<file path="config.mk">
export PLATFORM = ihp-sg13g2
export DESIGN_NAME = div_share_ctrl
export DESIGN_NICKNAME = d
export VERILOG_FILES = /design/src/rtl/div_share_ctrl.sv
export SDC_FILE = /design/constraint.sdc
export NUM_CORES = 1
export LEC_CHECK = 0
export ABC_AREA = 0
export CAP_MARGIN = 20
export CORE_ASPECT_RATIO = 1.1
export CORE_MARGIN = 35
export CORE_UTILIZATION = 35
export CTS_BUF_LIST = sg13g2_buf_16
export CTS_CLUSTER_DIAMETER = 200
export DETAILED_ROUTE_END_ITERATION = 7
export DONT_BUFFER_PORTS = 1
export GPL_ROUTABILITY_DRIVEN = 0
export GPL_TIMING_DRIVEN = 0
export PLACE_DENSITY = 0.59
export SYNTH_ARGS = -nofsm -noshare
export SYNTH_HDL_FRONTEND = slang
export SYNTH_SLANG_ARGS = --single-unit
</file>
<file path="constraint.sdc">
create_clock -name clk -period 2.35 [get_ports clk]
set_input_delay 0.235 -clock clk [delete_from_list [all_inputs] [get_ports clk]]
set_output_delay 0.235 -clock clk [all_outputs]
set_load 0.005 [all_outputs]
</file>
<file path="src/rtl/div_share_ctrl.sv">
// div_share_ctrl: shares one multi-cycle 32-bit unsigned divider between
// NREQ requesters. Requests are granted round-robin. Signed DIV/REM are turned
// into magnitude division, and the signs are restored afterwards.
// Divide-by-zero and signed overflow are answered without using the divider.
// Optional feature macro: DIV_SHARE_CACHE_EN. When it is defined, a one-entry
// cache holds the last divider result, keyed by a, b and signedness.
//
// Handshakes:
//  - Request: requester i transfers on a rising edge where req_valid[i] and
//    req_ready[i] are both high. req_ready is one-hot and only high in IDLE.
//  - Response: rsp_valid stays high, with rsp_id and rsp_data held, until a
//    rising edge where rsp_ready is high.
//  - Divider: div_start is high for one cycle. The divider drops div_ready
//    while busy and raises it when the quotient and remainder are valid.
module div_share_ctrl #(
  parameter int NREQ = 4,
  parameter int IDW  = 2
) (
  input  logic                 clk,
  input  logic                 rst_n,
  input  logic [NREQ-1:0]      req_valid,
  output logic [NREQ-1:0]      req_ready,
  input  logic [2*NREQ-1:0]    req_op,
  input  logic [32*NREQ-1:0]   req_a,
  input  logic [32*NREQ-1:0]   req_b,
  output logic                 rsp_valid,
  input  logic                 rsp_ready,
  output logic [IDW-1:0]       rsp_id,
  output logic [31:0]          rsp_data,
  output logic                 div_start,
  output logic [31:0]          div_dividend,
  output logic [31:0]          div_divisor,
  input  logic                 div_ready,
  input  logic [31:0]          div_quot,
  input  logic [31:0]          div_rem,
  output logic [2:0]           dbg_state
);

  typedef enum logic [2:0] {
    S_IDLE    = 3'd0,
    S_START   = 3'd1,
    S_WAIT_LO = 3'd2,
    S_WAIT_HI = 3'd3,
    S_FIX     = 3'd4,
    S_RESP    = 3'd5
  } state_t;

  state_t          r_state;
  logic [IDW-1:0]  r_rr_ptr;
  logic [IDW-1:0]  r_rsp_id;
  logic [31:0]     r_rsp_data;
  logic            r_rsp_valid;
  logic            r_div_start;
  logic [31:0]     r_div_dividend;
  logic [31:0]     r_div_divisor;
  logic [1:0]      r_op;
  logic            r_neg_q;
  logic            r_neg_r;
  logic [31:0]     r_quot;
  logic [31:0]     r_rem;
  logic            r_wait_cnt;

  logic            w_any;
  logic [IDW-1:0]  w_grant;
  logic [1:0]      w_sel_op;
  logic [31:0]     w_sel_a;
  logic [31:0]     w_sel_b;
  logic            w_signed;
  logic [31:0]     w_mag_a;
  logic [31:0]     w_mag_b;
  logic            w_neg_q;
  logic            w_neg_r;
  logic            w_div0;
  logic            w_ovf;
  logic [31:0]     w_byp_data;
  logic            w_hit;
  logic [31:0]     w_hit_data;

  // Select the quotient or the remainder. Negate it only for signed ops.
  // Ops 0 and 2 are the signed ops, so bit 0 clear means signed.
  function automatic logic [31:0] fix_result(input logic [1:0] op,
                                             input logic nq, input logic nr,
                                             input logic [31:0] q,
                                             input logic [31:0] r);
    logic [31:0] res;
    if (op[1]) res = (nr && !op[0]) ? (32'd0 - r) : r;
    else       res = (nq && !op[0]) ? (32'd0 - q) : q;
    return res;
  endfunction

  // Round-robin search: take the first valid index at or after r_rr_ptr.
  always_comb begin
    logic [IDW:0] s;
    w_any   = 1'b0;
    w_grant = r_rr_ptr;
    s       = '0;
    for (int i = 0; i < NREQ; i++) begin
      s = {1'b0, r_rr_ptr} + (IDW+1)'(i);
      if (s >= (IDW+1)'(NREQ)) s = s - (IDW+1)'(NREQ);
      if (!w_any && req_valid[s[IDW-1:0]]) begin
        w_any   = 1'b1;
        w_grant = s[IDW-1:0];
      end
    end
  end

  // One-hot accept. It is only offered in IDLE, so accepts never overlap a job.
  always_comb begin
    req_ready = '0;
    if (r_state == S_IDLE && w_any) req_ready[w_grant] = 1'b1;
  end

  assign w_sel_op = req_op[{w_grant, 1'b0} +: 2];
  assign w_sel_a  = req_a[{w_grant, 5'd0} +: 32];
  assign w_sel_b  = req_b[{w_grant, 5'd0} +: 32];
  assign w_signed = ~w_sel_op[0];
  assign w_mag_a  = (w_signed && w_sel_a[31]) ? (32'd0 - w_sel_a) : w_sel_a;
  assign w_mag_b  = (w_signed && w_sel_b[31]) ? (32'd0 - w_sel_b) : w_sel_b;
  assign w_neg_q  = w_sel_a[31] ^ w_sel_b[31];
  assign w_neg_r  = w_sel_a[31];
  assign w_div0   = (w_sel_b == 32'd0);
  assign w_ovf    = w_signed && (w_sel_a == 32'h8000_0000) &&
                    (w_sel_b == 32'hFFFF_FFFF);
  assign w_byp_data = w_div0 ? (w_sel_op[1] ? w_sel_a : 32'hFFFF_FFFF)
                             : (w_sel_op[1] ? 32'd0 : 32'h8000_0000);

`ifdef DIV_SHARE_CACHE_EN
  logic            r_c_valid;
  logic [31:0]     r_c_a;
  logic [31:0]     r_c_b;
  logic            r_c_signed;
  logic [31:0]     r_c_quot;
  logic [31:0]     r_c_rem;
  logic [31:0]     r_a;
  logic [31:0]     r_b;

  assign w_hit = r_c_valid && (r_c_a == w_sel_a) && (r_c_b == w_sel_b) &&
                 (r_c_signed == w_signed);
  assign w_hit_data = fix_result(w_sel_op, w_neg_q, w_neg_r, r_c_quot, r_c_rem);

  // Cache entry: it is filled only from real divider runs and cleared by reset.
  always_ff @(posedge clk or negedge rst_n) begin
    if (!rst_n) begin
      r_c_valid  <= 1'b0;
      r_c_a      <= '0;
      r_c_b      <= '0;
      r_c_signed <= 1'b0;
      r_c_quot   <= '0;
      r_c_rem    <= '0;
      r_a        <= '0;
      r_b        <= '0;
    end else begin
      if (r_state == S_IDLE && w_any) begin
        r_a <= w_sel_a;
        r_b <= w_sel_b;
      end
      if (r_state == S_WAIT_HI && div_ready) begin
        r_c_valid  <= 1'b1;
        r_c_a      <= r_a;
        r_c_b      <= r_b;
        r_c_signed <= ~r_op[0];
        r_c_quot   <= div_quot;
        r_c_rem    <= div_rem;
      end
    end
  end
`else
  assign w_hit      = 1'b0;
  assign w_hit_data = '0;
`endif

  // Main sequencer. All outputs are registered and change only on state transitions.
  always_ff @(posedge clk or negedge rst_n) begin
    if (!rst_n) begin
      r_state        <= S_IDLE;
      r_rr_ptr       <= '0;
      r_rsp_id       <= '0;
      r_rsp_data     <= '0;
      r_rsp_valid    <= 1'b0;
      r_div_start    <= 1'b0;
      r_div_dividend <= '0;
      r_div_divisor  <= '0;
      r_op           <= '0;
      r_neg_q        <= 1'b0;
      r_neg_r        <= 1'b0;
      r_quot         <= '0;
      r_rem          <= '0;
      r_wait_cnt     <= 1'b0;
    end else begin
      case (r_state)
        S_IDLE: begin
          if (w_any) begin
            r_rsp_id <= w_grant;
            r_op     <= w_sel_op;
            r_neg_q  <= w_neg_q;
            r_neg_r  <= w_neg_r;
            r_rr_ptr <= (w_grant == IDW'(NREQ-1)) ? '0 : IDW'(w_grant + 1'b1);
            if (w_div0 || w_ovf) begin
              r_rsp_data  <= w_byp_data;
              r_rsp_valid <= 1'b1;
              r_state     <= S_RESP;
            end else if (w_hit) begin
              r_rsp_data  <= w_hit_data;
              r_rsp_valid <= 1'b1;
              r_state     <= S_RESP;
            end else begin
              r_div_dividend <= w_mag_a;
              r_div_divisor  <= w_mag_b;
              r_div_start    <= 1'b1;
              r_state        <= S_START;
            end
          end
        end
        S_START: begin
          r_div_start <= 1'b0;
          r_wait_cnt  <= 1'b0;
          r_state     <= S_WAIT_LO;
        end
        S_WAIT_LO: begin
          // If the divider stays idle for two cycles, it missed the start pulse.
          if (!div_ready) begin
            r_state <= S_WAIT_HI;
          end else if (r_wait_cnt) begin
            r_div_start <= 1'b1;
            r_state     <= S_START;
          end else begin
            r_wait_cnt <= 1'b1;
          end
        end
        S_WAIT_HI: begin
          if (div_ready) begin
            r_quot  <= div_quot;
            r_rem   <= div_rem;
            r_state <= S_FIX;
          end
        end
        S_FIX: begin
          r_rsp_data  <= fix_result(r_op, r_neg_q, r_neg_r, r_quot, r_rem);
          r_rsp_valid <= 1'b1;
          r_state     <= S_RESP;
        end
        S_RESP: begin
          if (rsp_ready) begin
            r_rsp_valid <= 1'b0;
            r_state     <= S_IDLE;
          end
        end
        default: r_state <= S_IDLE;
      endcase
    end
  end

  assign rsp_valid    = r_rsp_valid;
  assign rsp_id       = r_rsp_id;
  assign rsp_data     = r_rsp_data;
  assign div_start    = r_div_start;
  assign div_dividend = r_div_dividend;
  assign div_divisor  = r_div_divisor;
  assign dbg_state    = r_state;

endmodule

</file>
==> out/results.ini, run 1 <==
[sta]
setup-tns-final_ns = -59.24
timing.max_slew.rel_slack = 0.806
finalWorstSetupSlack_ns = -0.642
finalClockSkew_ns = 0.0105
whs_ns = 0.0523
rsz0062_at_grt = true
worst-slew-pin-transition_ns = 0.487
finalCritPeriodShare = 1.27
finalHoldViolCount = 0
number_of_max_fanout_violations_in_the_final_report = 1
final.min_clock_period_ns = 2.99
final_setup_violation_count = 99
finalMaxSlewViolations = 0
max_freq_ghz = 0.334

[global_routing]
grt_pass1_vias = 12057
grt_pass1_wl_um = 118000
groute.layer.metal3.usage = 0.171
grt_busiest_layer = Metal2
grt_use_total = 0.108
global_route.usage.metal2 = 0.258
grt_max_degree = 175
global_route.overflow_total = 0
initial_antenna_violation_count = 1
use_metal4 = 0.0112

[cts]
cts.root.buffer_cell = sg13g2_buf_16
clkTransAtPathRegs_ns = 0.02
largest_buffer_count_on_any_clock_path = 3
cts_tree = done
htree_levels = 5
clk-insertion-delay-late_ns = 0.30
cts_buffers = 49
clock_sink_count = 174

[routing]
postRouteWirelength_um = 90100
initialDrtViolationCount = 954
drtPass1Iterations = 5
routedWlPerCell_um = 54.8
antenna_violating_nets_post_route = 0
route.vias.total = 12211
via_per_inst = 7.44
drcViolationCount = 0

[yosys]
seq_area_frac_synth = 0.376
synth_area_per_cell_um2 = 17.1
synth-seq-cells = 174
synth_cells = 1328
yosysUniqueCellTypes = 37
post_synthesis_cell_area_um2 = 22700
dominantRegCellSynth = sg13g2_dfrbpq_1
ys_warn_count = 1
syn-num-nets = 1664

[setup_path]
regToRegSetupSlack_ns = -0.64
cp_data_required_time_ns = 2.52
critPathLaunchType = flip-flop
setup.worst_path.end_class = flip-flop
worst_ep_arrival_time_ns = 3.16
worstSetupPathType = flip-flop to flip-flop
timing.critical_path.fanout_max = 8

[min_path]
path_type_of_the_worst_min_delay_path = input pin to flip-flop

[die]
floorplan.rows = 69
ioPinCount = 443
floorplan.tapcells = 0
initial_cell_density_of_the_core = 0.358
coreArea_um2 = 63200
dieWidth_um = 313
die_h_um = 337
fp.dieArea_um2 = 105000

[placed_design]
dp.final_hpwl_um = 73600
dp.cells = 1423
placement.cell_area_um2 = 23400
placement.io_buffers = 0

[finish]
stdcell_area_um2 = 29300
final_layout_net_count = 1965
fill_cells = 3642
area_growth_pct = 29.1
final_cells = 1642
final_layout_size_suffix_gt1_frac = 0.149

[run]
cap_viol_max_count = 0

[outcome]
run_status = finished, violations left
violations_in_the_final_reports = max-fanout violations, negative setup slack

[power_and_ir_drop]
powerDensity_nw_per_um2 = 710
vdd.ir_drop.worst_mv = 6.93
leakage_nw = 2380
final_power_mw = 20.8

[synth_stat cells, types with 12 or more instances]
cell type / number / share of area
sg13g2_mux2_1: 155 / 0.12
sg13g2_buf_8: 15 / 0.016
sg13g2_nor4_1: 12 / 0.0058
sg13g2_buf_1: 62 / 0.020
sg13g2_mux4_1: 32 / 0.054
sg13g2_and3_1: 36 / 0.020
sg13g2_xnor2_1: 77 / 0.049
sg13g2_o21ai_1: 159 / 0.064
sg13g2_dfrbpq_1: 174 / 0.38
sg13g2_nand3_1: 39 / 0.016
sg13g2_nor3_1: 31 / 0.012
sg13g2_nor2b_1: 24 / 0.0096
sg13g2_a21oi_1: 74 / 0.030
sg13g2_xor2_1: 47 / 0.030
sg13g2_inv_1: 30 / 0.0072
sg13g2_nand4_1: 38 / 0.018
sg13g2_a221oi_1: 29 / 0.019
sg13g2_nor2_1: 83 / 0.027
sg13g2_nand2b_1: 28 / 0.011
sg13g2_buf_2: 26 / 0.010
sg13g2_nand2_1: 79 / 0.025
[layout make-up]
cell class	instances	area [um2]	share of cell area
diodes	1	5.44	0.000186
plain buffers	118	1780	0.0607
clock buffers	49	2220	0.0760
clock inverters	14	76.2	0.00261
inverters	30	165	0.00564
multi-input cells	1004	12600	0.432
flip-flops and latches	174	8520	0.291
repair buffers	252	3840	0.131
[kinds of logic after synthesis]
kind of cell           count (synthesis)  share of synthesized area
buffers and inverters                150                     0.0735
multiplexers                         187                      0.178
flip-flops                           174                      0.376
XOR/XNOR                             124                     0.0794
AND/OR/NAND/NOR                      424                      0.177
AO/OA/AOI/OAI                        269                      0.116
[worst max-delay path: stages (launching register included)]
cell	delay (ns)
sg13g2_dfrbpq_1	0.20
sg13g2_nand2b_2	0.11
sg13g2_a21o_1	0.11
sg13g2_buf_2	0.10
sg13g2_buf_8	0.09
sg13g2_buf_2	0.09
sg13g2_buf_2	0.13
sg13g2_buf_2	0.12
sg13g2_buf_2	0.12
sg13g2_and3_1	0.15
sg13g2_a221oi_1	0.05
sg13g2_nand2b_1	0.17
sg13g2_nor4_1	0.21
sg13g2_nand4_1	0.19
sg13g2_nor4_2	0.24
sg13g2_a21o_2	0.19
sg13g2_buf_2	0.09
sg13g2_a22oi_1	0.08
sg13g2_buf_8	0.13
sg13g2_buf_16	0.09
sg13g2_buf_16	0.08
sg13g2_mux2_1	0.13
[power breakdown]
part	internal (mW)	total (mW)	switching [mW]
sequential	5.93	6.95	1.01
combinational	4.94	9.51	4.57
clock	3.04	4.30	1.26
total	13.9	20.8	6.84
[cells in the final DEF (no fill, tap or decap), types with 9 or more instances in the layout]
cell and n:
sg13g2_a21oi_1 69, sg13g2_a221oi_1 29, sg13g2_and2_1 9, sg13g2_and3_1 36, sg13g2_buf_1 171, sg13g2_buf_16 96, sg13g2_buf_2 58, sg13g2_buf_4 17
sg13g2_buf_8 29, sg13g2_dfrbpq_1 174, sg13g2_dlygate4sd3_1 48, sg13g2_inv_1 43, sg13g2_mux2_1 155, sg13g2_mux4_1 32, sg13g2_nand2_1 76, sg13g2_nand2b_1 22
sg13g2_nand3_1 39, sg13g2_nand4_1 38, sg13g2_nor2_1 81, sg13g2_nor2b_1 22, sg13g2_nor3_1 26, sg13g2_nor4_2 15, sg13g2_o21ai_1 159, sg13g2_or2_1 10
sg13g2_xnor2_1 77, sg13g2_xor2_1 47
[per-stage QoR]
stage	utilization	setup WS [ns]
after global routing	0.463	-0.772
final	0.463	-0.642
after CTS	0.454	-0.604
after global placement	0.359	-0.772
after floorplan	-	-0.0553
after detailed placement	0.370	-2.90
[final timing paths]
path / startpoint / endpoint / cells past startpoint
max: r_rr_ptr[0]$_DFFE_PN0P_ / rsp_data[21]$_DFFE_PN0P_ / 21
min: div_rem[29] / r_rem[29]$_DFFE_PN0P_ / 2
max reg2reg: r_rr_ptr[0]$_DFFE_PN0P_ / rsp_data[21]$_DFFE_PN0P_ / 21
min reg2reg: r_neg_q$_DFFE_PN0P_ / r_neg_q$_DFFE_PN0P_ / 2
max in group asynchronous: rst_n / r_rem[21]$_DFFE_PN0P_ / 0
min in group asynchronous: rst_n / div_divisor[19]$_DFFE_PN0P_ / 0
[repair_timing]
| action | in CTS | in global routing |
|---|---|---|
| endpoints found under the hold margin | 44 | 4 |
| endpoints found under the setup margin | 107 | 104 |
| gates resized for setup | 178 | 50 |
| hold buffers | 44 | 4 |
| pin swaps | 34 | 26 |
| cloned | 0 | 0 |
| setup buffers | 99 | 17 |
[routing by layer]
layer   wire [um]  up-vias
Metal5        744        -
Metal4       5590       72
Metal3      39100      633
Metal1          -     5544
Metal2      44600     5962
[sequential cells by signal, indices dropped and copies added (netlist names), 3 cells and up]
signal and count:
div_divisor 32, dbg_state 3, rsp_data 32, r_quot 32, r_rem 32, div_dividend 32
No activity file was read; power rests on OpenSTA's default activity.
==> inputs of run 2 (changes only) <==
Settings changed: PLACE_DENSITY 0.59 to 0.53, RECOVER_POWER from default to 25.
==> run 2 against run 1 <==
Net effect: the run still ends with max-fanout violations, negative setup slack unresolved; clock skew rose by 0.018 ns; setup slack improved by 0.049 ns; sequential cell count did not move; combinational power rose by 2%; clock power barely moved; critical endpoint is now rsp_data[23]$_DFFE_PN0P_.
==> out/results.ini, run 2 (synthesis results as in run 1) <==
[outcome]
run_status = finished, violations left
violations_in_the_final_reports = max-fanout violations, negative setup slack

[sta]
finalCritPeriodShare = 1.25
finalMaxSlewViolations = 0
finalClockSkew_ns = 0.0286
timing.max_slew.rel_slack = 0.826
number_of_max_fanout_violations_in_the_final_report = 1
final_setup_violation_count = 99
setup-tns-final_ns = -49.08
finalWorstSetupSlack_ns = -0.593
finalHoldViolCount = 0
max_freq_ghz = 0.340
rsz0062_at_grt = true
whs_ns = 0.0605
final.min_clock_period_ns = 2.94
worst-slew-pin-transition_ns = 0.437

[die]
die_h_um = 337
floorplan.tapcells = 0
fp.dieArea_um2 = 105000
initial_cell_density_of_the_core = 0.358
floorplan.rows = 69
ioPinCount = 443
coreArea_um2 = 63200
dieWidth_um = 313

[global_routing]
initial_antenna_violation_count = 0
grt_use_total = 0.106
grt_max_degree = 175
grt_pass1_vias = 11975
grt_pass1_wl_um = 117000
global_route.overflow_total = 0

[power_and_ir_drop]
cellInternalPower_mw = 14.1
sequentialPowerShare = 0.332
powerDensity_nw_per_um2 = 697
final_power_mw = 20.9
power.net_switching_mw = 6.77
p_clk_frac = 0.205
combinationalPowerShare = 0.463
vdd.ir_drop.worst_mv = 13.5
leakage_nw = 2350
sw_frac_of_total = 0.325

[finish]
stdcell_area_um2 = 29900
layout_commonest_cell = sg13g2_buf_1
final_layout_net_count = 2000
num_antenna_cells = 0
mostFrequentLayoutCells = 187 x sg13g2_buf_1, 172 x sg13g2_dfrbpq_1, 159 x sg13g2_o21ai_1, 155 x sg13g2_mux2_1, 104 x sg13g2_buf_16
final_layout_size_suffix_gt1_frac = 0.155
area_growth_pct = 32.1
fill_cells = 3626

[placed_design]
pre_cts_ws_ns = -3.01
placement.io_buffers = 0
placement.cell_area_um2 = 23400
dp.final_hpwl_um = 72800

[routing]
routedWlPerCell_um = 53.0
via_per_inst = 7.13
postRouteWirelength_um = 88800
drtPass1Iterations = 5
routed-wl-metal3_um = 40000
antenna_violating_nets_post_route = 0
initialDrtViolationCount = 858
routedLengthmetal2_um = 44600
dr_wl_metal4_um = 3990
uppermost_routed_layer = Metal5
drcViolationCount = 0
route.vias.total = 11948

[setup_path]
crit_top_cell = sg13g2_buf_16
worst_ep_arrival_time_ns = 3.14
crit_path_max_incr_delay_ns = 0.21
critical-path-slowest-cell = sg13g2_and4_1
setup.worst_path.end_class = flip-flop
cp_data_required_time_ns = 2.54
worstSetupPathType = flip-flop to flip-flop
worst_r2r_path_depth = 25
critPathLaunchType = flip-flop
timing.critical_path.fanout_max = 8

[cts]
cts_tree = done
clock_sink_count = 174
cts.root.buffer_cell = sg13g2_buf_16
clkTransAtPathRegs_ns = 0.02
clk-insertion-delay-late_ns = 0.31
cts_buffers = 49
largest_buffer_count_on_any_clock_path = 3
htree_levels = 5

[run]
cap_viol_max_count = 0

[min_path]
path_type_of_the_worst_min_delay_path = input pin to asynchronous set/reset pin

run 2: cell types whose count changed in the layout (fill, tap and decap cells not counted), sizes merged:
cell	previous run	this run
antennanp	1	0
dlygate4sd3	48	58
buf	371	396
run 2: repair_timing:
action                     4_1_cts  5_1_grt
hold buffers                    43       15
hold endpoints to repair        43       15
setup endpoints to repair      107      110
setup buffers                  116       32
pin swaps                       28       25
gates resized for setup        198       82
run 2: area by class of cell:
cell class,instances,area (um2),share of cell area
multi-input cells,1004,12700,0.424
clock inverters,14,76.2,0.00255
plain buffers,115,1810,0.0606
inverters,30,167,0.00558
clock buffers,49,2220,0.0743
flip-flops and latches,174,8530,0.285
repair buffers,290,4440,0.148
run 2: stage by stage:
step / std cells / utilization
2_1_floorplan: 1328 / -
3_3_place_gp: 1328 / 0.359
3_5_place_dp: 1423 / 0.370
4_1_cts: 1639 / 0.459
5_1_grt: 1676 / 0.473
6_report: 1676 / 0.473
run 2: worst max-delay path: cells and delay by family, from the launching register on:
family | cells | cell delay, ns
buf+inv | 14 | 1.23
simple gates | 6 | 0.90
compound gates | 4 | 0.36
flops | 1 | 0.19
mux | 1 | 0.11
run 2: power groups by stage:
stage	logic [mW]	clock network (mW)	registers, mW
3_3_place_gp	7.41	0	6.99
3_5_place_dp	7.87	0	6.99
4_1_cts	9.26	4.29	6.99
5_1_grt	10.4	4.44	7.10
6_report	9.66	4.27	6.93
2_1_floorplan	5.71	0	6.42
run 2: path summary, 6_finish.rpt:
path	slack, ns	end	from
setup / recovery	-0.59	rsp_data[23]$_DFFE_PN0P_	r_rr_ptr[0]$_DFFE_PN0P_
hold / removal	0.06	div_divisor[14]$_DFFE_PN0P_	rst_n
setup reg to reg	-0.59	rsp_data[23]$_DFFE_PN0P_	r_rr_ptr[0]$_DFFE_PN0P_
hold reg to reg	0.30	r_neg_q$_DFFE_PN0P_	r_neg_q$_DFFE_PN0P_
max in group asynchronous	1.99	r_quot[24]$_DFFE_PN0P_	rst_n
min in group clk	0.06	r_rem[6]$_DFFE_PN0P_	div_rem[6]
run 2: metal layers:
layer | track usage | vias to the layer above
Metal4 | 0.00756 | 20
Metal5 | 0.000356 | -
Metal2 | 0.251 | 5843
Metal1 | - | 5611
Metal3 | 0.174 | 474
==> inputs of run 3 (changes only) <==
==> constraint.sdc (replaced) <==
create_clock -name clk -period 2.35 [get_ports clk]
set_input_delay 0.705 -clock clk [delete_from_list [all_inputs] [get_ports clk]]
set_output_delay 0.705 -clock clk [all_outputs]
set_load 0.005 [all_outputs]
==> run 3 against run 2 <==
Net effect: the run still ends with max-fanout violations, negative setup slack unresolved; design area is 4.3% lower; via count is 2.3% lower; combinational power is 2% lower; non-clock buffer count is 67 lower; fmax is 5.1% lower; sequential share of layout area is 1.3 points higher.
==> out/results.ini, run 3 (synthesis results as in run 1) <==
[routing]
postRouteWirelength_um = 88000
route.vias.total = 11675
routed-wl-metal3_um = 40100
routedLengthmetal2_um = 43100
drcViolationCount = 0
via_per_inst = 7.25
initialDrtViolationCount = 943
routedWlPerCell_um = 54.7
antenna_violating_nets_post_route = 0
drtPass1Iterations = 5
dr_wl_metal4_um = 4680

[outcome]
run_status = finished, violations left
violations_in_the_final_reports = max-fanout violations, negative setup slack

[finish]
layout_commonest_cell = sg13g2_buf_1
multi_input_comb_area_um2 = 12600
final_layout_net_count = 1933
fill_cells = 3676
area_growth_pct = 26.4
mostFrequentLayoutCells = 187 x sg13g2_buf_1, 174 x sg13g2_dfrbpq_1, 159 x sg13g2_o21ai_1, 155 x sg13g2_mux2_1, 93 x sg13g2_buf_16
final_layout_size_suffix_gt1_frac = 0.153
seqCellArea_um2 = 8520
stdcell_area_um2 = 28600

[sta]
setup-tns-final_ns = -68.63
max_freq_ghz = 0.322
rsz0062_at_grt = true
worst-slew-pin-transition_ns = 0.466
finalHoldViolCount = 0
finalWorstSetupSlack_ns = -0.752
finalCritPeriodShare = 1.32
finalClockSkew_ns = 0.0102
timing.max_slew.rel_slack = 0.814
finalMaxSlewViolations = 0
final.min_clock_period_ns = 3.10
final_setup_violation_count = 102
number_of_max_fanout_violations_in_the_final_report = 1

[min_path]
path_type_of_the_worst_min_delay_path = flip-flop to flip-flop
min-delay-start = rsp_id[1]$_DFFE_PN0P_

[cts]
clkTransAtPathRegs_ns = 0.02
largest_buffer_count_on_any_clock_path = 3
cts_tree = done
cts_buffers = 49
postCtsHoldBufs = 0
cts.root.buffer_cell = sg13g2_buf_16
clk-insertion-delay-late_ns = 0.30
clock_sink_count = 174
htree_levels = 5

[setup_path]
worst-path-buf-inv = 11
worst_ep_arrival_time_ns = 3.28
regToRegStartpoint = r_rr_ptr[1]$_DFFE_PN0P_
path_delay_family = simple AND/OR/NAND/NOR gates
worstSetupPathType = input pin to flip-flop
cp_data_required_time_ns = 2.53
critical-path-slowest-cell = sg13g2_and4_2
crit_path_max_incr_delay_ns = 0.22
critPathLaunchType = input pin
setup.worst_path.end_class = flip-flop
path_cells = buf_16 > or3_1 > nand4_1 > buf_8 > buf_16 > buf_4 > buf_4 > buf_2 > buf_2 > and3_1 > a221oi_1 > nand2b_1 > buf_2 > and4_2 > nand4_1 > nor4_2 > buf_8 > buf_16 > buf_8 > o21ai_1 > o21ai_1 > mux2_1
beginning_of_the_critical_path = req_valid[3]
timing.critical_path.fanout_max = 8

[global_routing]
initial_antenna_violation_count = 1
global_route.overflow_total = 0
grt_use_total = 0.106
grt_pass1_wl_um = 116000
grt_max_degree = 175
grt_pass1_vias = 11767

[die]
fp.dieArea_um2 = 105000
die_h_um = 337
coreArea_um2 = 63200
floorplan.tapcells = 0
ioPinCount = 443
initial_cell_density_of_the_core = 0.358
floorplan.rows = 69
dieWidth_um = 313

[power_and_ir_drop]
final_power_mw = 20.7
leakage_nw = 2400
powerDensity_nw_per_um2 = 723
vdd.ir_drop.worst_mv = 13.6

[placed_design]
dp.final_hpwl_um = 73400
placement.io_buffers = 0
placement.cell_area_um2 = 23400

[run]
cap_viol_max_count = 0

run 3: changes by cell type in the layout (fill, tap and decap cells not counted), moves of 5 or more:
cell,change
sg13g2_nand2b_2,-5
sg13g2_buf_16,-11
sg13g2_buf_2,-8
sg13g2_buf_8,+13
sg13g2_dlygate4sd3_1,-58
sg13g2_nand2b_1,+5
run 3: metrics by stage:
step	setup slack, ns	std cells	util	hold slack [ns]
floorplan	-0.525	1328	-	0.270
global placement	-1.26	1328	0.360	0.298
detailed placement	-3.09	1421	0.371	0.302
CTS	-0.660	1588	0.442	0.308
global route	-0.834	1610	0.453	0.343
finish	-0.752	1610	0.453	0.300
run 3: worst reg2reg max path: cells and delay by family, from the launching register on:
kind	cells	stage delay (ns)
DFF	1	0.18
AOI/OAI and AO/OA	3	0.28
and+or+nand+nor	7	1.12
muxes	1	0.12
buffers and inverters	11	1.06
run 3: timing repair:
action	in CTS	in global routing
setup buffers	111	32
resized for setup	177	69
pin swaps	28	24
setup endpoints to repair	110	110
run 3: cell type report:
type | instances | share of cell area
Timing Repair Buffer | 221 | 0.108
Clock buffer | 49 | 0.0776
Clock inverter | 14 | 0.00266
Multi-Input combinational cell | 1004 | 0.442
Antenna cell | 1 | 0.000190
Buffer | 117 | 0.0666
Sequential cell | 174 | 0.298
Inverter | 30 | 0.00577
run 3: report_power, final:
group | internal (mW) | switching (mW) | total, mW
sequential | 5.93 | 0.992 | 6.93
combinational | 4.99 | 4.49 | 9.48
clock | 3.04 | 1.25 | 4.29
total | 14.0 | 6.73 | 20.7
run 3: path summary, 6_finish.rpt:
| path | slack (ns) | cells past startpoint | endpoint |
|---|---|---|---|
| setup / recovery | -0.75 | 22 | rsp_data[12]$_DFFE_PN0P_ |
| hold / removal | 0.30 | 2 | rsp_id[1]$_DFFE_PN0P_ |
| setup reg to reg | -0.54 | 22 | rsp_data[12]$_DFFE_PN0P_ |
| hold reg to reg | 0.30 | 2 | rsp_id[1]$_DFFE_PN0P_ |
| max in group asynchronous | 1.50 | 0 | div_divisor[19]$_DFFE_PN0P_ |
| min in group asynchronous | 0.58 | 0 | rsp_data[25]$_DFFE_PN0P_ |
run 3: routing by layer:
layer | up-vias | track usage | part of all wire
Metal5 | - | 0.000324 | 0.0023
Metal3 | 503 | 0.173 | 0.45
Metal4 | 12 | 0.00965 | 0.053
Metal1 | 5481 | - | -
Metal2 | 5679 | 0.247 | 0.49
